### config.mk
export PLATFORM = ihp-sg13g2
export DESIGN_NAME = xmit_prio_sched
export DESIGN_NICKNAME = d
export VERILOG_FILES = /design/src/rtl/xmit_pkg.sv /design/src/rtl/xmit_starve_ctr.sv /design/src/rtl/xmit_prio_sched.sv
export SDC_FILE = /design/constraint.sdc
export NUM_CORES = 1
export LEC_CHECK = 0
export ABC_AREA = 0
export BUFFER_PORTS_ARGS = -buffer_cell sg13g2_buf_2
export CAP_MARGIN = 20
export CORE_MARGIN = 35
export CORE_UTILIZATION = 31
export DETAILED_ROUTE_END_ITERATION = 8
export PLACE_DENSITY = 0.52
export SETUP_SLACK_MARGIN = 0.5
export SLEW_MARGIN = 20
export SYNTH_ARGS = -nofsm -noshare
export SYNTH_HDL_FRONTEND = slang
export SYNTH_HIERARCHICAL = 1
export SYNTH_SLANG_ARGS = --single-unit
### constraint.sdc
create_clock -name clk_sys -period 3.8 [get_ports clk_sys]
set_input_delay 0.19 -clock clk_sys [delete_from_list [all_inputs] [get_ports clk_sys]]
set_output_delay 0.19 -clock clk_sys [all_outputs]
set_load 0.03 [all_outputs]
### src/rtl/xmit_pkg.sv
// Shared constants and types for the transmit priority scheduler.
// No logic; no latency.
// No flow control of its own.
package xmit_pkg;

    localparam int LEN_W_DEF         = 12;
    localparam int MAX_LEN_DEF       = 1518;
    localparam int IFG_CYCLES_DEF    = 12;
    localparam int LO_STARVE_MAX_DEF = 4;
    localparam int STARVE_W          = 3;

    // Source select as seen on tx_sel.
    localparam logic SEL_HI = 1'b0;
    localparam logic SEL_LO = 1'b1;

    typedef enum logic [1:0] {
        ST_IDLE = 2'd0,
        ST_XFER = 2'd1,
        ST_GAP  = 2'd2,
        ST_DROP = 2'd3
    } sched_state_t;

endpackage

### src/rtl/xmit_starve_ctr.sv
// Saturating count of hi grants made while lo was waiting.
// Updates on the clock edge after inc/clr; at_max is a pure decode of the count.
// No backpressure; clr has priority over inc.
module xmit_starve_ctr #(
    parameter int W   = 3,
    parameter int MAX = 4
) (
    input  logic clk_i,
    input  logic rst_ni,
    input  logic inc_i,
    input  logic clr_i,
    output logic at_max_o
);

    logic [W-1:0] cnt_q, cnt_d;

    assign at_max_o = (cnt_q == W'(MAX));

    // Next count: clear wins, increment stops at the ceiling.
    always_comb begin
        cnt_d = cnt_q;
        if (clr_i) begin
            cnt_d = '0;
        end else if (inc_i && !at_max_o) begin
            cnt_d = cnt_q + W'(1);
        end
    end

    // Count register.
    always_ff @(posedge clk_i or negedge rst_ni) begin
        if (!rst_ni) begin
            cnt_q <= '0;
        end else begin
            cnt_q <= cnt_d;
        end
    end

endmodule

### src/rtl/xmit_prio_sched.sv
// Picks hi/lo head frame, pops it one byte per cycle, then holds an inter-frame gap.
// First pop one cycle after the granting edge; frame lasts exactly L cycles.
// No grant while tx_busy; once a frame starts, tx_busy and queue changes are ignored.
module xmit_prio_sched
    import xmit_pkg::*;
#(
    parameter int LEN_W         = LEN_W_DEF,
    parameter int MAX_LEN       = MAX_LEN_DEF,
    parameter int IFG_CYCLES    = IFG_CYCLES_DEF,
    parameter int LO_STARVE_MAX = LO_STARVE_MAX_DEF
) (
    input  logic             clk_sys,
    input  logic             reset,
    input  logic             hi_frame_rdy,
    input  logic [LEN_W-1:0] hi_frame_len,
    input  logic             lo_frame_rdy,
    input  logic [LEN_W-1:0] lo_frame_len,
    input  logic             tx_busy,
    output logic             hi_rd_en,
    output logic             lo_rd_en,
    output logic             hi_frame_done,
    output logic             lo_frame_done,
    output logic             tx_valid,
    output logic             tx_sel,
    output logic             tx_sof,
    output logic             tx_eof,
    output logic             m_discard_en,
    output logic [1:0]       sched_state
);

    localparam logic [LEN_W-1:0] MAX_LEN_L = LEN_W'(MAX_LEN);
    localparam logic [LEN_W-1:0] GAP_LOAD  = LEN_W'(IFG_CYCLES - 1);

    sched_state_t     state_q, state_d;
    logic [LEN_W-1:0] byte_cnt_q, byte_cnt_d;
    logic [LEN_W-1:0] gap_cnt_q, gap_cnt_d;
    logic             sel_q, sel_d;
    logic             hi_rd_q, lo_rd_q, hi_done_q, lo_done_q;
    logic             valid_q, sof_q, eof_q, disc_q;
    logic             rd_d, sof_d, eof_d, done_d, disc_d;

    logic             starve_at_max;
    logic             pick_lo;
    logic [LEN_W-1:0] win_len;
    logic             len_bad;
    logic             arb_en;
    logic             grant;
    logic             starve_inc;
    logic             starve_clr;

    // Arbitration is also allowed on the edge closing the last gap cycle,
    // so back-to-back frames are separated by exactly IFG_CYCLES idle cycles.
    assign arb_en  = (state_q == ST_IDLE) || ((state_q == ST_GAP) && (gap_cnt_q == '0));
    assign grant   = arb_en && !tx_busy && (hi_frame_rdy || lo_frame_rdy);
    assign pick_lo = lo_frame_rdy && (!hi_frame_rdy || starve_at_max);
    assign win_len = pick_lo ? lo_frame_len : hi_frame_len;
    assign len_bad = (win_len == '0) || (win_len > MAX_LEN_L);

    // Dropped frames leave the fairness history untouched.
    assign starve_inc = grant && !len_bad && !pick_lo && lo_frame_rdy;
    assign starve_clr = grant && !len_bad && (pick_lo || !lo_frame_rdy);

    xmit_starve_ctr #(
        .W   (STARVE_W),
        .MAX (LO_STARVE_MAX)
    ) u_starve (
        .clk_i    (clk_sys),
        .rst_ni   (reset),
        .inc_i    (starve_inc),
        .clr_i    (starve_clr),
        .at_max_o (starve_at_max)
    );

    // Next state, counters and the strobes for the coming cycle.
    always_comb begin
        state_d    = state_q;
        byte_cnt_d = byte_cnt_q;
        gap_cnt_d  = gap_cnt_q;
        sel_d      = sel_q;
        rd_d       = 1'b0;
        sof_d      = 1'b0;
        eof_d      = 1'b0;
        done_d     = 1'b0;
        disc_d     = 1'b0;

        case (state_q)
            ST_XFER: begin
                if (byte_cnt_q == '0) begin
                    state_d   = ST_GAP;
                    gap_cnt_d = GAP_LOAD;
                end else begin
                    byte_cnt_d = byte_cnt_q - LEN_W'(1);
                    rd_d       = 1'b1;
                    eof_d      = (byte_cnt_q == LEN_W'(1));
                    done_d     = (byte_cnt_q == LEN_W'(1));
                end
            end
            ST_GAP: begin
                if (gap_cnt_q == '0) begin
                    state_d = ST_IDLE;
                end else begin
                    gap_cnt_d = gap_cnt_q - LEN_W'(1);
                end
            end
            // Return through IDLE so the retired head entry is not re-sampled.
            ST_DROP: state_d = ST_IDLE;
            default: state_d = state_q;
        endcase

        if (grant) begin
            sel_d = pick_lo ? SEL_LO : SEL_HI;
            if (len_bad) begin
                state_d = ST_DROP;
                disc_d  = 1'b1;
                done_d  = 1'b1;
            end else begin
                state_d    = ST_XFER;
                byte_cnt_d = win_len - LEN_W'(1);
                rd_d       = 1'b1;
                sof_d      = 1'b1;
                eof_d      = (win_len == LEN_W'(1));
                done_d     = (win_len == LEN_W'(1));
            end
        end
    end

    // State, counters and registered outputs.
    always_ff @(posedge clk_sys or negedge reset) begin
        if (!reset) begin
            state_q    <= ST_IDLE;
            byte_cnt_q <= '0;
            gap_cnt_q  <= '0;
            sel_q      <= SEL_HI;
            hi_rd_q    <= 1'b0;
            lo_rd_q    <= 1'b0;
            hi_done_q  <= 1'b0;
            lo_done_q  <= 1'b0;
            valid_q    <= 1'b0;
            sof_q      <= 1'b0;
            eof_q      <= 1'b0;
            disc_q     <= 1'b0;
        end else begin
            state_q    <= state_d;
            byte_cnt_q <= byte_cnt_d;
            gap_cnt_q  <= gap_cnt_d;
            sel_q      <= sel_d;
            hi_rd_q    <= rd_d && (sel_d == SEL_HI);
            lo_rd_q    <= rd_d && (sel_d == SEL_LO);
            hi_done_q  <= done_d && (sel_d == SEL_HI);
            lo_done_q  <= done_d && (sel_d == SEL_LO);
            valid_q    <= rd_d;
            sof_q      <= sof_d;
            eof_q      <= eof_d;
            disc_q     <= disc_d;
        end
    end

    assign hi_rd_en      = hi_rd_q;
    assign lo_rd_en      = lo_rd_q;
    assign hi_frame_done = hi_done_q;
    assign lo_frame_done = lo_done_q;
    assign tx_valid      = valid_q;
    assign tx_sel        = sel_q;
    assign tx_sof        = sof_q;
    assign tx_eof        = eof_q;
    assign m_discard_en  = disc_q;
    assign sched_state   = state_q;

endmodule

### ihp-sg13g2_excerpts/config.mk
# Excerpt of ihp-sg13g2/config.mk
# The design's config.mk overrides what is set with ?=.
export DONT_USE_CELLS += \
sg13g2_lgcp_1 \
sg13g2_sighold \
sg13g2_slgcp_1 \
sg13g2_dfrbp_2
export CORE_MARGIN ?= 17.5
export PLACE_DENSITY ?= 0.65
export MIN_ROUTING_LAYER    ?= Metal2
export MAX_ROUTING_LAYER    ?= Metal5
### ihp-sg13g2_excerpts/tech.lef
# Excerpt of ihp-sg13g2/lef/sg13g2_tech.lef
LAYER Metal2
  TYPE ROUTING ;
  DIRECTION VERTICAL ;
  PITCH 0.48 ;
  WIDTH 0.20 ;
END Metal2
LAYER Metal3
  TYPE ROUTING ;
  DIRECTION HORIZONTAL ;
  PITCH 0.42 ;
  WIDTH 0.20 ;
END Metal3
LAYER Metal4
  TYPE ROUTING ;
  DIRECTION VERTICAL ;
  PITCH 0.48 ;
  WIDTH 0.20 ;
END Metal4
LAYER Metal5
  TYPE ROUTING ;
  DIRECTION HORIZONTAL ;
  PITCH 0.42 ;
  WIDTH 0.20 ;
END Metal5
# Excerpt of ihp-sg13g2/lef/sg13g2_stdcell.lef
SITE CoreSite
  CLASS CORE ;
  SIZE 0.48 BY 3.78 ;
END CoreSite
### ihp-sg13g2_excerpts/setRC.tcl
# Excerpt of ihp-sg13g2/setRC.tcl
# Resistance in kohm and capacitance in pF, per um of wire. Final timing uses extracted values instead.
set_layer_rc -layer Metal2 -resistance 2.53519E-03 -capacitance 1.69121E-04
set_layer_rc -layer Metal3 -resistance 1.54329E-03 -capacitance 1.82832E-04
set_layer_rc -layer Metal4 -resistance 6.31424E-04 -capacitance 1.66454E-04
set_layer_rc -layer Metal5 -resistance 6.84051E-04 -capacitance 8.57431E-05
set_wire_rc -signal -resistance 2.07259E-03 -capacitance 1.73072E-04
set_wire_rc -clock -resistance 2.48603E-03 -capacitance 1.44812E-04
### ihp-sg13g2_excerpts/cells.lib
/* Parts of the Liberty data used for synthesis and timing (excerpt, values as in the source). It
   holds, for a selection of cell families, the type with the most instances after synthesis of run
   1. It also covers part of the worst setup path after layout of run 1. Some of that path's arcs
   have their delay table, with only the index points near the path's slews and loads. Of an arc's
   conditions, only those that set its delay on the path are kept. Other cells, attributes and
   tables are omitted. */
/* ihp-sg13g2/lib/sg13g2_stdcell_typ_1p20V_25C.lib */
library (sg13g2_stdcell_typ_1p20V_25C) {
  delay_model : table_lookup;
  capacitive_load_unit (1,pf);
  leakage_power_unit : "1pW";
  time_unit : "1ns";
  voltage_unit : "1V";
  nom_temperature : 25;
  nom_voltage : 1.2;
  operating_conditions (sg13g2_stdcell_typ_1p20V_25C) {
    process : 1;
    temperature : 25;
    voltage : 1.2;
  }
  lu_table_template (TIMING_DELAY_7x7ds1) {
    variable_1 : input_net_transition;
    variable_2 : total_output_net_capacitance;
  }
  cell (sg13g2_a21oi_1) {
    area : 9.072;
    cell_leakage_power : 114.477;
    pin (Y) {
      direction : "output";
      function : "!((A1*A2)+B1)";
    }
    pin (A1) {
      direction : "input";
      capacitance : 0.00301392;
    }
    pin (A2) {
      direction : "input";
      capacitance : 0.00304949;
    }
    pin (B1) {
      direction : "input";
      capacitance : 0.00287829;
    }
  }
  cell (sg13g2_a221oi_1) {
    area : 14.5152;
    pin (Y) {
      direction : "output";
      function : "!((A1*A2)+(B1*B2)+C1)";
      timing () {
        related_pin : "A2";
        timing_sense : negative_unate;
        timing_type : combinational;
        when : "(A1 * B1 * !B2 * !C1)";
        cell_rise (TIMING_DELAY_7x7ds1) {
          index_1 ("0.0966, 0.174");
          index_2 ("0.001, 0.0234");
          values ( \
            "0.148888, 0.349803", \
            "0.16945, 0.373222" \
          );
        }
      }
    }
    pin (A1) {
      direction : "input";
      capacitance : 0.00296655;
    }
    pin (A2) {
      direction : "input";
      capacitance : 0.00300247;
    }
    pin (B1) {
      direction : "input";
      capacitance : 0.00292453;
    }
    pin (B2) {
      direction : "input";
      capacitance : 0.00302059;
    }
    pin (C1) {
      direction : "input";
      capacitance : 0.0028559;
    }
  }
  cell (sg13g2_and2_1) {
    area : 9.072;
    pin (X) {
      direction : "output";
      function : "(A*B)";
      timing () {
        related_pin : "A";
        timing_sense : positive_unate;
        timing_type : combinational;
        cell_rise (TIMING_DELAY_7x7ds1) {
          index_1 ("0.174, 0.3294, 0.6408");
          index_2 ("0.001, 0.0234, 0.039");
          values ( \
            "0.119611, 0.190195, 0.234048", \
            "0.149466, 0.222967, 0.266575", \
            "0.189275, 0.270038, 0.31354" \
          );
        }
      }
    }
    pin (A) {
      direction : "input";
      capacitance : 0.00254256;
    }
    pin (B) {
      direction : "input";
      capacitance : 0.00253612;
    }
  }
  cell (sg13g2_buf_1) {
    area : 7.2576;
    pin (X) {
      direction : "output";
      function : "A";
      timing () {
        related_pin : "A";
        timing_sense : positive_unate;
        timing_type : combinational;
        cell_rise (TIMING_DELAY_7x7ds1) {
          index_1 ("0.0186, 0.0966, 0.174");
          index_2 ("0.0234, 0.039");
          values ( \
            "0.115315, 0.158891", \
            "0.149228, 0.192875", \
            "0.170779, 0.214343" \
          );
        }
      }
    }
    pin (A) {
      direction : "input";
      capacitance : 0.00226339;
    }
  }
  cell (sg13g2_dfrbpq_1) {
    area : 48.9888;
    cell_leakage_power : 510.516;
    pin (Q) {
      direction : "output";
      function : "IQ";
      timing () {
        related_pin : "CLK";
        timing_sense : non_unate;
        timing_type : rising_edge;
        cell_fall (TIMING_DELAY_7x7ds1) {
          index_1 ("0.0186, 0.0966");
          index_2 ("0.001, 0.0234, 0.039");
          values ( \
            "0.154285, 0.209118, 0.243731", \
            "0.191894, 0.246853, 0.281603" \
          );
        }
      }
    }
    pin (CLK) {
      direction : "input";
      capacitance : 0.00276968;
    }
    pin (D) {
      direction : "input";
      capacitance : 0.00141962;
    }
    pin (RESET_B) {
      direction : "input";
      capacitance : 0.00508666;
    }
    ff (IQ,IQN) {
      clear : "RESET_B'";
      clocked_on : "CLK";
      next_state : "D";
    }
  }
  cell (sg13g2_nand3_1) {
    area : 9.072;
    pin (Y) {
      direction : "output";
      function : "!(A*B*C)";
      timing () {
        related_pin : "C";
        timing_sense : negative_unate;
        timing_type : combinational;
        cell_fall (TIMING_DELAY_7x7ds1) {
          index_1 ("0.0186, 0.0966, 0.174");
          index_2 ("0.001, 0.0234");
          values ( \
            "0.0571511, 0.192513", \
            "0.0828929, 0.223763", \
            "0.099889, 0.250183" \
          );
        }
      }
    }
    pin (A) {
      direction : "input";
      capacitance : 0.00287977;
    }
    pin (B) {
      direction : "input";
      capacitance : 0.00300949;
    }
    pin (C) {
      direction : "input";
      capacitance : 0.00297917;
    }
  }
  cell (sg13g2_nor2_1) {
    area : 7.2576;
    cell_leakage_power : 82.9235;
    pin (Y) {
      direction : "output";
      function : "!(A+B)";
    }
    pin (A) {
      direction : "input";
      capacitance : 0.00304068;
    }
    pin (B) {
      direction : "input";
      capacitance : 0.00291906;
    }
  }
  cell (sg13g2_nor2_2) {
    area : 10.8864;
    pin (Y) {
      direction : "output";
      function : "!(A+B)";
      timing () {
        related_pin : "B";
        timing_sense : negative_unate;
        timing_type : combinational;
        cell_rise (TIMING_DELAY_7x7ds1) {
          index_1 ("0.0966, 0.174, 0.3294");
          index_2 ("0.039, 0.0648");
          values ( \
            "0.179925, 0.255235", \
            "0.212425, 0.289809", \
            "0.266687, 0.354271" \
          );
        }
      }
    }
    pin (A) {
      direction : "input";
      capacitance : 0.00580332;
    }
    pin (B) {
      direction : "input";
      capacitance : 0.00560432;
    }
  }
  cell (sg13g2_o21ai_1) {
    area : 9.072;
    cell_leakage_power : 126.64;
    pin (Y) {
      direction : "output";
      function : "!((A1+A2)*B1)";
    }
    pin (A1) {
      direction : "input";
      capacitance : 0.00337155;
    }
    pin (A2) {
      direction : "input";
      capacitance : 0.0033406;
    }
    pin (B1) {
      direction : "input";
      capacitance : 0.00320963;
    }
  }
  cell (sg13g2_xor2_1) {
    area : 14.5152;
    pin (X) {
      direction : "output";
      function : "(A^B)";
      timing () {
        related_pin : "B";
        timing_sense : positive_unate;
        timing_type : combinational;
        when : "!A";
        cell_fall (TIMING_DELAY_7x7ds1) {
          index_1 ("0.0186, 0.0966");
          index_2 ("0.001, 0.0234");
          values ( \
            "0.0809645, 0.141876", \
            "0.112178, 0.174534" \
          );
        }
      }
    }
    pin (A) {
      direction : "input";
      capacitance : 0.00574527;
    }
    pin (B) {
      direction : "input";
      capacitance : 0.00513561;
    }
  }
}
# Yosys cells after proc, flatten, opt, wreduce, memory -nomap -nowiden
# Index checks and enable logic that the tools add are counted.
# Widths: inputs -> output; s select.
[word_totals]
reg_bits = 38
out_inout_bits = 11
[classes]
addsub = 4
order_cmp = 1
n_eq_ne = 10
n_mux = 31
bitwise = 1
reduce_logical = 33
[op_table]
columns = ["operator", "n"]
rows = [
  ["$mux 12", 7],
  ["$logic_not 12->1", 3],
  ["$sub 12x1->12 const B", 3],
  ["$eq 12x1->1 const B", 2],
  ["$pmux 12 s2", 1],
  ["$mux 1", 16],
  ["$logic_and 1x1->1", 13],
  ["$gt 12x11->1 const B", 1],
  ["$mux 2", 4],
  ["$logic_not 1->1", 6],
  ["$mux 3", 2],
  ["$pmux 2 s3", 1],
  ["$reduce_and 3->1", 2],
  ["$logic_or 1x1->1", 5],
  ["$eq 2x2->1 const B", 2],
  ["$ne 2x2->1 const B", 2],
  ["$reduce_bool 2->1", 2],
  ["$reduce_bool 4->1", 1],
  ["$add 3x1->3 const B", 1],
  ["$eq 3x3->1 const B", 1],
  ["$ne 3x2->1 const B", 1],
  ["$ne 3x3->1 const B", 1],
  ["$eq 2x1->1 const B", 1],
  ["$logic_not 2->1", 1],
  ["$not 1->1", 1],
]

# Logic depth before layout (Yosys ltp)
# Gate-level depths: netlist of run 1.
[depth]
ltp_word = 13
depth_mapped = 13
mapped_depth_nobuf = 11

# Modules after synthesis
# The synthesis of run 1 kept the hierarchy.
[by_module_without_submodules]
columns = ["module", "instances", "cells_per_inst", "area_per_inst_um2", "seq_area_each_um2"]
rows = [
  ["xmit_prio_sched", 1, 278, 4214.7, 1714.6],
  ["xmit_starve_ctr", 1, 14, 254.0, 147.0],
]

# Worst setup path before layout of run 1
# No wires, ideal clock.
[synth_timing]
path_type = "register -> register"
from = "reg u_starve.cnt_q[1]"
to = "reg u_starve.cnt_q[2]"
setup_time_ns = 0.121
arrival_time_ns = 1.643
path_slack_ns = 2.036
stages_incl_launch_ff = 14
n_path_buf = 2
synth_period_minus_slack_ns = 1.764
path_cell_list = "dfrbpq_1 nand2b_1 nor2_1 nand2b_1 buf_4 nand2_2 a221oi_1 nand4_1 nor2_2 buf_8 and2_1 nand3_1 xor2_1 nor2_1"
[synth_between]
elab_chain_cells = 12
[synth_rtl]
columns = ["item", "line", "text"]
rows = [
  ["start, declared", "xmit_starve_ctr.sv:15", "logic [W-1:0] cnt_q, cnt_d;"],
  ["start signal, assigned", "xmit_starve_ctr.sv:34", "cnt_q <= cnt_d;"],
  ["$eq 3x3->1 *", "xmit_starve_ctr.sv:17", "assign at_max_o = (cnt_q == W'(MAX));"],
  ["via starve_at_max", "xmit_prio_sched.sv:42", "logic starve_at_max;"],
  ["$logic_or 1x1->1 *", "xmit_prio_sched.sv:55", "assign pick_lo = lo_frame_rdy && (!hi_frame_rdy || starve_at_max);"],
  ["$logic_and 1x1->1 *", "xmit_prio_sched.sv:55", ""],
  ["$mux 12", "xmit_prio_sched.sv:56", "assign win_len = pick_lo ? lo_frame_len : hi_frame_len;"],
  ["$gt 12x11->1 / $logic_not 12->1 (equally long branches)", "xmit_prio_sched.sv:57", "assign len_bad = (win_len == '0) || (win_len > MAX_LEN_L);"],
  ["$logic_or 1x1->1", "xmit_prio_sched.sv:57", ""],
  ["$logic_not 1->1", "xmit_prio_sched.sv:60", "assign starve_inc = grant && !len_bad && !pick_lo && lo_frame_rdy;"],
  ["$logic_and 1x1->1", "xmit_prio_sched.sv:60", ""],
  ["$logic_and 1x1->1 * (2 in a row)", "xmit_prio_sched.sv:60", ""],
  ["via starve_inc", "xmit_prio_sched.sv:48", "logic starve_inc;"],
  ["$logic_and 1x1->1 *", "xmit_starve_ctr.sv:24", "end else if (inc_i && !at_max_o) begin"],
  ["$reduce_bool 2->1 (no line) *", "--", ""],
]
# The timed path passes the listed nets; every way through them passes the cells marked *. The select of a mux whose other input is x is not followed.
# A chain may end at the register's enable or synchronous reset.

# Worst setup path after layout of run 1
# Ends and elaborated chain as after synthesis.

# Use of the excerpt's cells after synthesis of run 1
[synth_cell_usage]
columns = ["cell_type", "n", "total_area_um2"]
rows = [
  ["dfrbpq_1", 38, 1861.6],
  ["nor2_1", 34, 246.8],
  ["o21ai_1", 31, 281.2],
  ["a21oi_1", 17, 154.2],
  ["xor2_1", 4, 58.1],
  ["nand3_1", 4, 36.3],
  ["buf_1", 4, 29.0],
  ["and2_1", 3, 27.2],
  ["a221oi_1", 2, 29.0],
  ["nor2_2", 1, 10.9],
  ["types not in the excerpt (27)", 154, 1734.4],
  ["total", 292, 4468.7],
]

# Slew, load and delay along the final worst setup path of run 1
# Extracted parasitics: loads include the wires, and delays are computed at the effective capacitance, not at the whole load.
[layout_launch]
path_type = "register -> register"
launch_clk_at_ns = 0.2221
[layout_path_arcs]
columns = ["cell_type", "arc", "edges", "input_wire_delay_ns", "input_slew_ns", "load_cap_pF", "arc_delay_ns", "t_out_ns"]
rows = [
  ["dfrbpq_1", "CLK -> Q", "rise -> fall", 0.0000, 0.0438, 0.0137, 0.1975, 0.4196],
  ["nand2b_1", "A_N -> Y", "fall -> fall", 0.0001, 0.0502, 0.0072, 0.1024, 0.5220],
  ["nor2_1", "B -> Y", "fall -> rise", 0.0000, 0.0569, 0.0033, 0.0610, 0.5831],
  ["nand2b_1", "A_N -> Y", "rise -> rise", 0.0000, 0.0522, 0.0106, 0.0945, 0.6776],
  ["buf_1", "A -> X", "rise -> rise", 0.0001, 0.0561, 0.0304, 0.1508, 0.8286],
  ["nand2_2", "B -> Y", "rise -> fall", 0.0007, 0.1297, 0.0251, 0.1263, 0.9556],
  ["a221oi_1", "A2 -> Y", "fall -> rise", 0.0002, 0.0998, 0.0083, 0.2153, 1.1711],
  ["nand4_1", "D -> Y", "rise -> fall", 0.0001, 0.1679, 0.0141, 0.2343, 1.4055],
  ["nor2_2", "B -> Y", "fall -> rise", 0.0001, 0.1877, 0.0470, 0.2411, 1.6467],
  ["and2_1", "A -> X", "rise -> rise", 0.0001, 0.2207, 0.0146, 0.1718, 1.8187],
  ["nand3_1", "C -> Y", "rise -> fall", 0.0001, 0.0737, 0.0080, 0.1189, 1.9377],
  ["xor2_1", "B -> X", "fall -> fall", 0.0001, 0.0952, 0.0052, 0.1234, 2.0612],
  ["nor2_1", "B -> Y", "fall -> rise", 0.0000, 0.0620, 0.0030, 0.0607, 2.1220],
]
[layout_capture]
arrival_time_ns = 2.1220
t_required_ns = 3.9027
path_slack_ns = 1.7807

==> flow_results.org, run 1 <==
** Critical path
- For this run, the slowest stage of the critical path takes 0.24 ns.
- Together, buffers and inverters on the worst path number 1.
- The worst register-to-register path has a depth of 12.
- Crit path from :: u_starve/cnt_q[1]$_DFFE_PN0P_
- Traced cell by cell, the critical path runs through nand2b_1 > nor2_1 > nand2b_1 > buf_1 > nand2_2 > a221oi_1 > nand4_1 > nor2_2 > and2_1 > nand3_1 > xor2_1 > nor2_1.
- Number of stages on the worst setup path :: 12
- In this design, the largest share of critical-path delay is due to simple AND/OR/NAND/NOR gates.
- The worst setup path is launched from a flop.
- The critical path in this run is classified as flop to flop.
- Along the worst path, the maximum fanout reaches 8.
- Critical path endpoint :: u_starve/cnt_q[2]$_DFFE_PN0P_
- Data on the critical path arrives at its endpoint at 2.12 ns.
- Worst R2R Setup Slack :: ~1.8 ns
- At the worst endpoint, the required time is roughly 3.9 ns.
- Critical-path cell with the highest stage delay :: nor2_2
- STA classifies the critical path endpoint as a flop.
- The startpoint identified for the worst register-to-register timing path is u_starve/cnt_q[1]$_DFFE_PN0P_.
- Worst reg2reg path endpoint :: u_starve/cnt_q[2]$_DFFE_PN0P_

** Place
- Placed Area :: just under 0.005 mm^2
- At the end of routability-driven placement, the weighted congestion stood at 0.5256.
- Port Buffers :: 39
- The HPWL after detailed placement is 7622 um.
- Worst slack, placed :: 1.796 ns
- Once placement completed, the tool counted placed cells totaling 335.

** CTS
- TritonCTS built the clock tree.
- TritonCTS Buffers :: 9
- Insertion delay to the later sink of the worst-skew pair :: 0.22 ns
- CTS hold repair buffers :: 0
- # Post-CTS Setup Buffers :: 0
- Largest buffer count on any clock path :: 2
- CTS saw 38 sinks.
- Post-CTS repair changed the size of 0 cells.
- CTS H-tree depth :: 3
- Clock root buffer master :: buf_4
- CTS clk-pin slew, worst paths :: 0.04 ns

** Power
- The share of total power dissipated in combinational logic is 0.282.
- Sequential Power Share :: 0.588
- The internal portion of the total power is between 1 and 1.5 mW.
- Switching power total :: 0.3590 mW
- Max VDD drop :: around 2 mV
- Pwr/cell area :: 277.2 mW/mm^2
- Of the total power, the share spent switching nets is 0.2611.
- Leakage dissipation :: 586.0 nW
- Clock power share :: 0.130
- The design draws 1.375 mW.

** Finish
- Once layout is done, the placed cells without fillers occupy a little under 0.005 mm^2.
- Area growth, synth to finish :: 11.00%
- Measured on the finished design, the core utilization comes to 0.3528.
- Non-Filler Instances :: 346
- Share of layout cells above drive strength 1 :: 0.1792
- 0 antenna diodes ended up in the layout.
- Final #Nets :: 375
- Sequential cell area :: roughly 0.0019 mm^2
- Summing all multi-input logic gate instances after layout gives 0.002440 mm^2.
- Count of fill cells added during filler insertion :: 931

** Die
- Overall die area :: 0.03612 mm^2
- Tap cells :: 0
- The die is between 150 and 200 um wide.
- During I/O placement, the number of pins put on the boundary was 40.
- The core region is ~0.014 mm^2.
- Die Y-Extent :: 190.1 um
- Row generation in the floorplan step produced 31 rows.
- For this configuration, the core starts out at a cell density of 0.3178.

** Global route
- The total overflow left after global routing is 0.
- Largest net degree at the start of global routing :: 9
- The via count of the first global-routing pass is 2253.
- Total GRT Usage :: 0.03558
- The initial antenna violation count was 0.
- The first global-routing pass estimated 14660 um of wire.

** Job
- Max-capacitance violation count :: 0

** Drt
- For this block, wires on Metal2 add up to 4743 um.
- Summed over all layers, the routed wires come to about 9400 um.
- DR iter-0 viols :: 165
- Sum of Metal3 wire segment lengths after detailed routing :: 4370 um
- After detailed routing, the number of remaining DRC violations is 0.
- Average wire per cell in the routed design :: 27.19 um
- Detailed routing inserted a total of between 2000 and 2500 vias.
- Remaining number of nets flagged by the antenna check after routing :: 0
- The pre-antenna-repair detailed-routing pass consisted of 4 iterations.
- Sum of Metal4 wire segment lengths after detailed routing :: 292 um
- Per-cell via count in the routed design :: 6.361

** Yosys
- Synthesis inferred 38 register bits.
- Post-Synthesis Cell Area :: 0.004469 mm^2
- Post-synthesis average cell area :: around 15 um^2
- Counting distinct cell types in the post-synthesis netlist gives 37.
- Dominant synthesized flop cell :: dfrbpq_1
- Cell types occupying the most area after synthesis :: dfrbpq_1 42%, o21ai_1 6.3%, nor2_1 5.5%
- Of the post-synthesis cell area, the dominant cell type holds 0.4166.
- Of all cell types, the one taking the most synthesized area is dfrbpq_1.
- In the synthesized netlist, the number of instances is 292.
- For this run, the register share of the synthesized area comes to 0.4166.
- The Yosys step of the flow raised 4 warnings.
- The number of nets in the synthesized netlist is 321.

** Min path
- Hold Crit Class :: input port to async pin

** Timing
- Final hold analysis gives a worst-case slack of 0.1962 ns.
- Slew @ Worst Pin :: 0.4121 ns
- Final-report max-slew violation count :: 0
- Final-report setup violation count :: 0
- Peak clock frequency supported by timing :: 0.4952 GHz
- Post-route worst setup slack :: about 1.8 ns
- Worst-case clock skew :: between 0.006 and 0.007 ns
- Final sum of negative setup slack :: 0 ns
- RSZ-0062 raised after global routing :: false
- Number of max-fanout violations in the final report :: 0
- Final critical-path required period :: 2.019 ns
- Endpoints failing hold :: 0
- Headroom to the max-slew limit came out at 0.8356.
- In the finished design, the share of the clock period the worst path needs comes to 0.5314.

** Outcome
- Status :: completed
## power groups by stage
stage	Combinational (mW)	Sequential, mW	Clock [mW]
floorplan	0.270	0.829	0
global route	0.432	0.821	0.202
CTS	0.394	0.809	0.187
finish	0.388	0.809	0.179
global placement	0.392	0.814	0
detailed placement	0.392	0.815	0
## layout make-up
cell class | instances | area share
clock buffers | 9 | 0.02634
flip-flops and latches | 38 | 0.3753
repair buffers | 51 | 0.08888
inverters | 14 | 0.01536
multi-input cells | 232 | 0.4920
clock inverters | 2 | 0.002195
## how the worst min path moves through the flow
stage                               end  slack [ns]  cells after the start
3_5_place_dp   byte_cnt_q[11]$_DFF_PN0_        0.28                      2
2_1_floorplan  byte_cnt_q[11]$_DFF_PN0_        0.27                      2
6_report               tx_sof$_DFF_PN0_        0.20                      1
5_1_grt         byte_cnt_q[7]$_DFF_PN0_        0.18                      1
4_1_cts         byte_cnt_q[7]$_DFF_PN0_        0.19                      1
3_3_place_gp   byte_cnt_q[11]$_DFF_PN0_        0.29                      2
## Yosys cell counts, types with 2 or more instances
cell       n
mux2_1    11
or2_1      7
inv_1     14
a221oi_1   2
mux2_2     5
dfrbpq_1  38
nand3b_1   4
buf_1      4
buf_4      2
a21o_1     6
nor3_1    23
a22oi_1    5
a21oi_1   17
xnor2_1   11
or4_1      2
or3_1      4
nand2_1   12
or2_2      2
nor4_1     5
nor2_1    34
nand2b_1  13
nand3_1    4
or4_2      2
and4_1     4
o21ai_1   31
xor2_1     4
and3_1     3
nor2b_1    6
nand4_1    7
and2_1     3
## kinds of logic (layout without fill, tap and decap cells)
family	after synthesis	after routing	share of synthesized area
flops	38	38	0.4166
compound gates	62	62	0.1364
simple gates	139	139	0.2940
buf+inv	22	76	0.03735
mux	16	16	0.06699
xor+xnor	15	15	0.04872
## layer usage
metal,GRT usage,vias up,part of all wire
Metal1,-,1175,-
Metal2,0.08553,985,0.50
Metal5,0,-,0
Metal4,0,0,0.031
Metal3,0.05938,41,0.46
## placed cells by master, fill, tap and decap left out, types with 6 or more instances in the layout
master | Yosys | routed
nand2b_1 | 13 | 13
mux2_1 | 11 | 11
xnor2_1 | 11 | 11
nand4_1 | 7 | 7
a21oi_1 | 17 | 17
o21ai_1 | 31 | 31
a21o_1 | 6 | 6
nor2_1 | 34 | 34
nor3_1 | 23 | 23
dfrbpq_1 | 38 | 38
buf_4 | 2 | 9
or2_1 | 7 | 7
nand2_1 | 12 | 12
inv_1 | 14 | 16
nor2b_1 | 6 | 6
buf_1 | 4 | 12
buf_2 | 1 | 39
## sequential cells by signal (all words and copies together) (netlist names)
| register | flops |
|---|---|
| u_starve/cnt_q | 3 |
| byte_cnt_q | 12 |
| sched_state | 2 |
| tx_valid | 1 |
| lo_frame_done | 1 |
| tx_sof | 1 |
| lo_rd_en | 1 |
| tx_eof | 1 |
| hi_rd_en | 1 |
| gap_cnt_q | 12 |
| m_discard_en | 1 |
| hi_frame_done | 1 |
| tx_sel | 1 |
Note: power is estimated with default switching activity, not from simulation.
==> run 2: changes to the inputs <==
Settings changed: PLACE_DENSITY 0.52 to 0.54.
Clock period 3.8 ns to 1.6 ns, I/O delays scaled along.
==> run 2 against run 1 <==
Against the previous run:
- clock skew hardly changed
- power rose to 2.6 times the previous value
- worst setup slack worse by 1.7 ns
- core utilization increased by 5.0 points
- sequential power rose by 140%
- die area stayed put
- global-route usage is 0.32 points higher
- first-iteration DRC count down 15%
- maximum frequency grew 31%
- wire length up 10%
- cell area rose by 14%
- sequential share of layout area fell by 4.4 points
- critical path type unchanged
- largest cell class unchanged
- highest routed layer unchanged
==> flow_results.org, run 2 (synthesized netlist as in run 1, its figures left out) <==
** CTS
- The TritonCTS buffer count is 9 (unchanged).
- Clock tree from TritonCTS :: built
- Insertion delay to the later sink of the worst-skew pair :: 0.23 ns (about the same)
- The sink count of the clock tree is 38 (unchanged).
- The maximum level of the CTS H-tree came to 3 (unchanged).
- CTS clk-pin slew, worst paths :: 0.05 ns (about the same)
- The cell sitting at the root of the clock tree is a buf_4.
- The maximum number of buffers from clock root to sink was 2 (unchanged).

** Global route
- First-pass GRT wire length :: 16110 um (+9.9%)
- The initial antenna violation count was 0 (unchanged).
- Total GRT Usage :: 0.03875 (+0.003167)
- Total congestion overflow after global routing :: 0 (unchanged)
- The pin count of the biggest net entering global routing is 9 (unchanged).
- The via count of the first global-routing pass is 2429 (+7.8%).

** Finish
- Count of fill cells added during filler insertion :: 914 (-1.8%)
- In the final layout, the registers with the most flip-flops are byte_cnt_q x12, gap_cnt_q x12, u_starve/cnt_q x3.
- Area growth, synth to finish :: 26.63%
- Post-route design area :: 0.005659 mm^2 (+14%)
- The final antenna diode count came to 0 (unchanged).
- The share of layout cells above drive strength 1 is 0.2723 (+0.09309).
- Core Util, Final :: 0.4025 (+0.04968)
- Final #Nets :: 428 (+14%)
- Non-Filler Instances :: 404 (+17%)
- Most used cells in the layout excluding fill and tap cells :: 54 x buf_1, 49 x buf_2, 32 x dfrbpq_1
- Most common cell after layout, fill and taps aside :: buf_1
- Area of the multi-input gates :: 0.002569 mm^2 (+5.3%)
- Sequential cell area :: 0.001872 mm^2 (+0.58%)

** Place
- The count of input and output buffers is 39 (unchanged).
- The pre-CTS setup slack was 0.04871 ns (-1.747 ns).
- The sum of net half-perimeters after detailed placement is 8022 um (+5.3%).
- The placer congestion estimate was 0.5015 (-4.6%).
- Placed Area :: 0.004973 mm^2 (+3.2%)
- Cell total after placement :: 347 (+3.6%)

** Outcome
- Status :: completed

** Timing
- Rel. slew slack :: 0.8726 (+0.03700)
- Post-route worst setup slack :: 0.05894 ns (-1.722 ns)
- The transition time at the pin with the least slew margin is 0.3194 ns (-0.09277 ns).
- The setup clock skew after layout was 0.006166 ns (-0.0003867 ns).
- The count of pins over their slew limit is 0 (unchanged).
- Endpoints failing hold :: 0 (unchanged)
- Post-route fraction of the period consumed by the critical path :: 0.9632 (+0.4318)
- The post-layout minimum cycle time is 1.541 ns (-0.4783 ns).
- Number of max-fanout violations in the final report :: 0 (unchanged)
- The achievable clock frequency is 0.6489 GHz (+31%).
- Final-report setup violation count :: 0 (unchanged)
- Setup repair after global routing could not meet its margin everywhere.

** Job
- The reported max-cap violation count is 0 (unchanged).

** Critical path
- Tracing the worst setup path back leads to its startpoint at u_starve/cnt_q[1]$_DFFE_PN0P_.
- Type of the setup path with the least slack :: flop to flop
- Maximum fanout count along the critical path :: 8 (unchanged)
- Critical path endpoint category :: flop
- The data arrival at the endpoint of the critical path is 1.66 ns (-0.46 ns).
- The worst register-to-register path begins at u_starve/cnt_q[1]$_DFFE_PN0P_.
- The data required time of the worst path is 1.71 ns (-2.19 ns).
- STA classifies the critical path startpoint as a flop.

** Die
- The starting density of the core came to 0.3178 (unchanged).
- The horizontal die dimension is 190.1 um (unchanged).
- Die Y-Extent :: 190.1 um (unchanged)
- Overall die area :: 0.03612 mm^2 (unchanged)
- The number of top-level pins came to 40 (unchanged).
- Area of the core :: 0.01406 mm^2 (unchanged)
- Number of rows created at floorplan :: 31 (unchanged)
- Tap cells :: 0 (unchanged)

** Drt
- Number of detailed-routing iterations run before antenna repair :: 4 (unchanged)
- Vias after detailed routing :: 2409 (+9.5%)
- The number of routed nets with antenna violations is 0 (unchanged).
- Average wire per cell in the routed design :: 25.71 um (-5.4%)
- The routed wire length was 10390 um (+10%).
- DR iter-0 viols :: 141 (-15%)
- The post-route DRC violation count is 0 (unchanged).
- Per-cell via count in the routed design :: 5.963 (-6.3%)

** Min path
- The tightest min-delay check is of the input port to async pin type.

** Power
- Leakage dissipation :: 549.6 nW (-6.2%)
- The total power came to 3.532 mW (+160%).
- The ratio of total power to cell area came to 624.1 mW/mm^2 (+130%).
- Max VDD drop :: 5.965 mV (+190%)
## run 2: cell type report
| cell class | count | area share |
|---|---|---|
| Multi-Input combinational cell | 232 | 0.4540 |
| Clock inverter | 2 | 0.001924 |
| Clock buffer | 14 | 0.02950 |
| Sequential cell | 38 | 0.3309 |
| Inverter | 14 | 0.01347 |
| Timing Repair Buffer | 104 | 0.1702 |
## run 2: final timing paths
path | to | slack (ns) | depth (start not counted)
min in group clk_sys | sched_state[1]$_DFFE_PN0P_ | 0.15 | 4
worst min register to register | gap_cnt_q[3]$_DFFE_PN0P_ | 0.30 | 1
worst min-delay path | gap_cnt_q[10]$_DFFE_PN0P_ | 0.09 | 1
worst max-delay path | byte_cnt_q[4]$_DFF_PN0_ | 0.06 | 13
worst max register to register | byte_cnt_q[4]$_DFF_PN0_ | 0.06 | 13
max in group asynchronous | tx_eof$_DFF_PN0_ | 1.05 | 3
## run 2: worst max-delay path, stage by stage (launching register included)
cell	delay (ns)
dfrbpq_1	0.18
nand2b_1	0.09
nor2_2	0.03
nand2b_2	0.13
buf_1	0.09
buf_2	0.08
buf_2	0.08
nand4_1	0.06
nand4_1	0.17
nor2_2	0.10
buf_2	0.09
buf_8	0.09
buf_16	0.08
mux2_2	0.17
## run 2: power breakdown
part           internal, mW  total [mW]  switching (mW)
Combinational         0.574        1.13           0.552
Sequential             1.76        1.93           0.169
Clock                 0.245       0.476           0.231
## run 2: routing by layer
layer / global-route usage / vias to the layer above / wire (um)
Metal2: 0.09681 / 1040 / 5385
Metal1: - / 1287 / -
Metal3: 0.06176 / 82 / 4554
Metal5: 0 / - / 0
Metal4: 0 / 0 / 449
## run 2: stage by stage
step                hold WS (ns)  setup TNS (ns)
floorplan                 0.1770         -0.1866
global placement          0.2823               0
detailed placement        0.2845               0
CTS                      0.09455               0
global route             0.08320        -0.05259
finish                   0.09339               0
## run 2: timing repair
action / CTS / global route
endpoints found under the setup margin: 38 / 38
resized for setup: 23 / 17
pin swaps: 18 / 19
setup buffers: 29 / 12
hold buffers: 0 / 0
==> run 3: changes to the inputs <==
--- a/config.mk
+++ b/config.mk
@@ -11,4 +11,5 @@
 export CORE_MARGIN = 35
 export CORE_UTILIZATION = 31
+export CTS_CLUSTER_SIZE = 6
 export DETAILED_ROUTE_END_ITERATION = 8
 export PLACE_DENSITY = 0.54
==> constraint.sdc (replaced) <==
create_clock -name clk_sys -period 1.6 [get_ports clk_sys]
set_input_delay 0.4 -clock clk_sys [delete_from_list [all_inputs] [get_ports clk_sys]]
set_output_delay 0.4 -clock clk_sys [all_outputs]
set_load 0.03 [all_outputs]
==> run 3 against run 2 <==
Against the previous run:
- the flow now finishes with violations (negative setup slack)
- flip-flop and latch count unchanged
- cell area increased by 2.4%
- combinational power about the same
- count of clock-buffer cells in the layout decreased by 1
- hold slack improved by 0.20 ns
- via count increased by 1.0%
- wire length decreased by 1.2%
- sequential share of layout area decreased by 0.78 points
- global-route usage about the same
- critical path depth decreased by 2
- maximum frequency decreased by 4.7%
- register-to-register slack got worse by 0.08 ns
==> flow_results.org, run 3 (synthesized netlist as in run 1, its figures left out) <==
** CTS
- TritonCTS built the clock tree.
- Largest buffer count on any clock path :: 2 (unchanged)
- CTS H-tree depth :: 3 (unchanged)
- CTS clk-pin slew, worst paths :: 0.04 ns (about the same)
- The clock latency on the worst-skew pair is 0.23 ns (about the same).
- The TritonCTS buffer count came to 9 (unchanged).
- CTS placed an instance of buf_4 at the clock tree root.
- CTS Sinks :: 38 (unchanged)

** Global route
- Number of antenna violations at the first check in global routing :: 0 (unchanged)
- The overflow left after global routing is 0 (unchanged).
- The via count of the first global-routing pass was 2448 (+0.78%).
- Total GRT Usage :: 0.03872 (about the same)
- The pin count of the biggest net entering global routing was 9 (unchanged).
- First-pass GRT wire length :: 16020 um (-0.53%)

** Critical path
- The worst stage delay on the critical path was 0.23 ns (+0.05 ns).
- On the critical path, the stage with the largest delay is an instance of a221oi_1.
- The worst-path maximum fanout is 7 (-1).
- The worst reg-to-reg setup slack is -0.02 ns (-0.08 ns).
- STA classifies the critical path startpoint as a flop.
- Cells along the critical path :: nand2b_1 > nor2_1 > nand2b_2 > nand2_2 > a221oi_1 > nand4_1 > nor2_2 > buf_2 > buf_8 > buf_16 > mux2_1
- Category of cells accounting for the largest share of critical-path delay :: simple AND/OR/NAND/NOR gates
- The data required time of the worst path is 1.71 ns (about the same).
- Data arrival time of the worst path :: 1.73 ns (+0.07 ns)
- Type of the setup path with the least slack :: flop to flop
- The worst setup path is captured at a flop.
- Count of buffering cells on the critical path with inverters included :: 3 (-3)

** Outcome
- Violations in the final reports :: negative setup slack
- Status :: finished with violations

** Drt
- The number of vias after detailed routing is 2433 (+1.0%).
- The via count normalized by instance count was 5.821 (-2.4%).
- Remaining number of nets flagged by the antenna check after routing :: 0 (unchanged)
- Sum of Metal3 wire segment lengths after detailed routing :: 4513 um (-0.90%)
- The total routed wire length on the Metal2 layer was 5560 um (+3.2%).
- The post-route DRC violation count came to 0 (unchanged).
- The Metal4 layer wire length in the routed design came to 185 um (-59%).
- The routed wire length came to 10260 um (-1.2%).
- Number of detailed-routing iterations run before antenna repair :: 4 (unchanged)
- Average wire per cell in the routed design :: 24.54 um (-4.5%)
- The initial DRC count came to 112 (-21%).

** Timing
- Peak clock frequency supported by timing :: 0.6185 GHz (-4.7%)
- Post-route worst setup slack :: -0.01674 ns (-0.07569 ns)
- The setup clock skew after layout was 0.008239 ns (+0.002073 ns).
- Setup repair after global routing could not meet its margin everywhere.
- Number of max-fanout violations in the final report :: 0 (unchanged)
- The count of pins over their slew limit came to 0 (unchanged).
- The share of the clock period used by the worst path after layout is 1.010 (+0.04730).
- Final-layout worst hold slack :: 0.2952 ns (+0.2018 ns)
- Final-report setup violation count :: 6 (+6)
- The post-layout minimum cycle time is 1.617 ns (+0.07569 ns).
- Rel. slew slack :: 0.8914 (+0.01879)
- Slew @ Worst Pin :: 0.2722 ns (-0.04712 ns)
- The total count of hold-check failures in the final report came to 0 (unchanged).

** Finish
- Post-route design area :: 0.005795 mm^2 (+2.4%)
- Biggest regs :: byte_cnt_q x12, gap_cnt_q x12, u_starve/cnt_q x3
- The final core utilization came to 0.4121 (+0.009677).
- Diode count :: 0 (unchanged)
- From synthesis to final layout, the design area changed by 29.68%.
- Most common cell after layout, fill and taps aside :: buf_1
- Final #Nets :: 443 (+3.5%)
- The number of standard cells in the final layout excluding fillers was 418 (+3.5%).
- Most used cells in the layout excluding fill and tap cells :: 69 x buf_1, 46 x buf_2, 32 x dfrbpq_1
- Share of layout cells above drive strength 1 :: 0.2608 (-0.01151)
- The final-layout fill cell count came to 915 (+0.11%).

** Die
- Area of the core :: 0.01406 mm^2 (unchanged)
- The number of tap instances is 0 (unchanged).
- The number of core rows is 31 (unchanged).
- Effective utilization at floorplan :: 0.3178 (unchanged)
- Horizontal die dimension :: 190.1 um (unchanged)
- The number of top-level pins came to 40 (unchanged).
- The total die area is 0.03612 mm^2 (unchanged).
- The y dimension of the die was 190.1 um (unchanged).

** Place
- Post-DP HPWL :: 8078 um (+0.69%)
- Placed Area :: 0.005200 mm^2 (+4.6%)
- Port Buffers :: 39 (unchanged)
- The placer congestion estimate came to 0.5303 (+5.7%).
- Cell total after placement :: 372 (+7.2%)

** Power
- Max VDD drop :: 8.665 mV (+45%)
- Total power of the final layout :: 3.545 mW (+0.36%)
- Pwr/cell area :: 611.7 mW/mm^2 (-2.0%)
- The leakage power summed over all cells is 540.3 nW (-1.7%).

** Job
- Max-capacitance violation count :: 0 (unchanged)

** Min path
- The min-delay analysis places its worst path in the category flop to flop.
run 3: cell count changes in the layout (fill, tap and decap cells not counted), moves of 2 or more:
cell    delta
buf_1     +15
buf_2      -3
buf_8      +2
nor3_1     -2
nor3_2     +2
run 3: stage by stage:
step	setup WS, ns	setup TNS, ns
2_1_floorplan	-0.1550	-0.3410
3_3_place_gp	-0.01782	-0.01782
3_5_place_dp	-0.08160	-0.3959
4_1_cts	0.06061	0
5_1_grt	-0.1486	-1.811
6_report	-0.01674	-0.04907
run 3: final timing paths:
path / start / endpoint / cells after the start
max in group asynchronous: reset / gap_cnt_q[3]$_DFFE_PN0P_ / 2
min in group asynchronous: reset / byte_cnt_q[9]$_DFF_PN0_ / 1
worst max-delay path: u_starve/cnt_q[1]$_DFFE_PN0P_ / byte_cnt_q[7]$_DFF_PN0_ / 11
worst min register to register: gap_cnt_q[3]$_DFFE_PN0P_ / gap_cnt_q[3]$_DFFE_PN0P_ / 1
worst min-delay path: gap_cnt_q[3]$_DFFE_PN0P_ / gap_cnt_q[3]$_DFFE_PN0P_ / 1
worst max register to register: u_starve/cnt_q[1]$_DFFE_PN0P_ / byte_cnt_q[7]$_DFF_PN0_ / 11
run 3: final cells by class:
type	count	area (um^2)	area share
multi-input combinational	232	2576	0.4446
sequential	38	1872	0.3231
timing repair buffer	119	1100	0.1897
clock buffer	13	159.7	0.02755
inverter	14	76.20	0.01315
clock inverter	2	10.89	0.001879
run 3: where the power goes:
| group | switching [mW] | internal [mW] |
|---|---|---|
| sequential | 0.163 | 1.76 |
| combinational | 0.564 | 0.590 |
| clock | 0.229 | 0.238 |
run 3: per-layer routing:
| metal | vias to the layer above | global-route usage | share of wire |
|---|---|---|---|
| Metal1 | 1322 | - | - |
| Metal2 | 1064 | 0.09705 | 0.54 |
| Metal3 | 47 | 0.06147 | 0.44 |
| Metal4 | 0 | 0 | 0.018 |
| Metal5 | - | 0 | 0 |
run 3: what timing repair did:
action	in CTS	in global routing
endpoints found under the setup margin	38	38
pin swaps	12	15
setup buffers	22	9
resized for setup	17	18
hold buffers	0	0
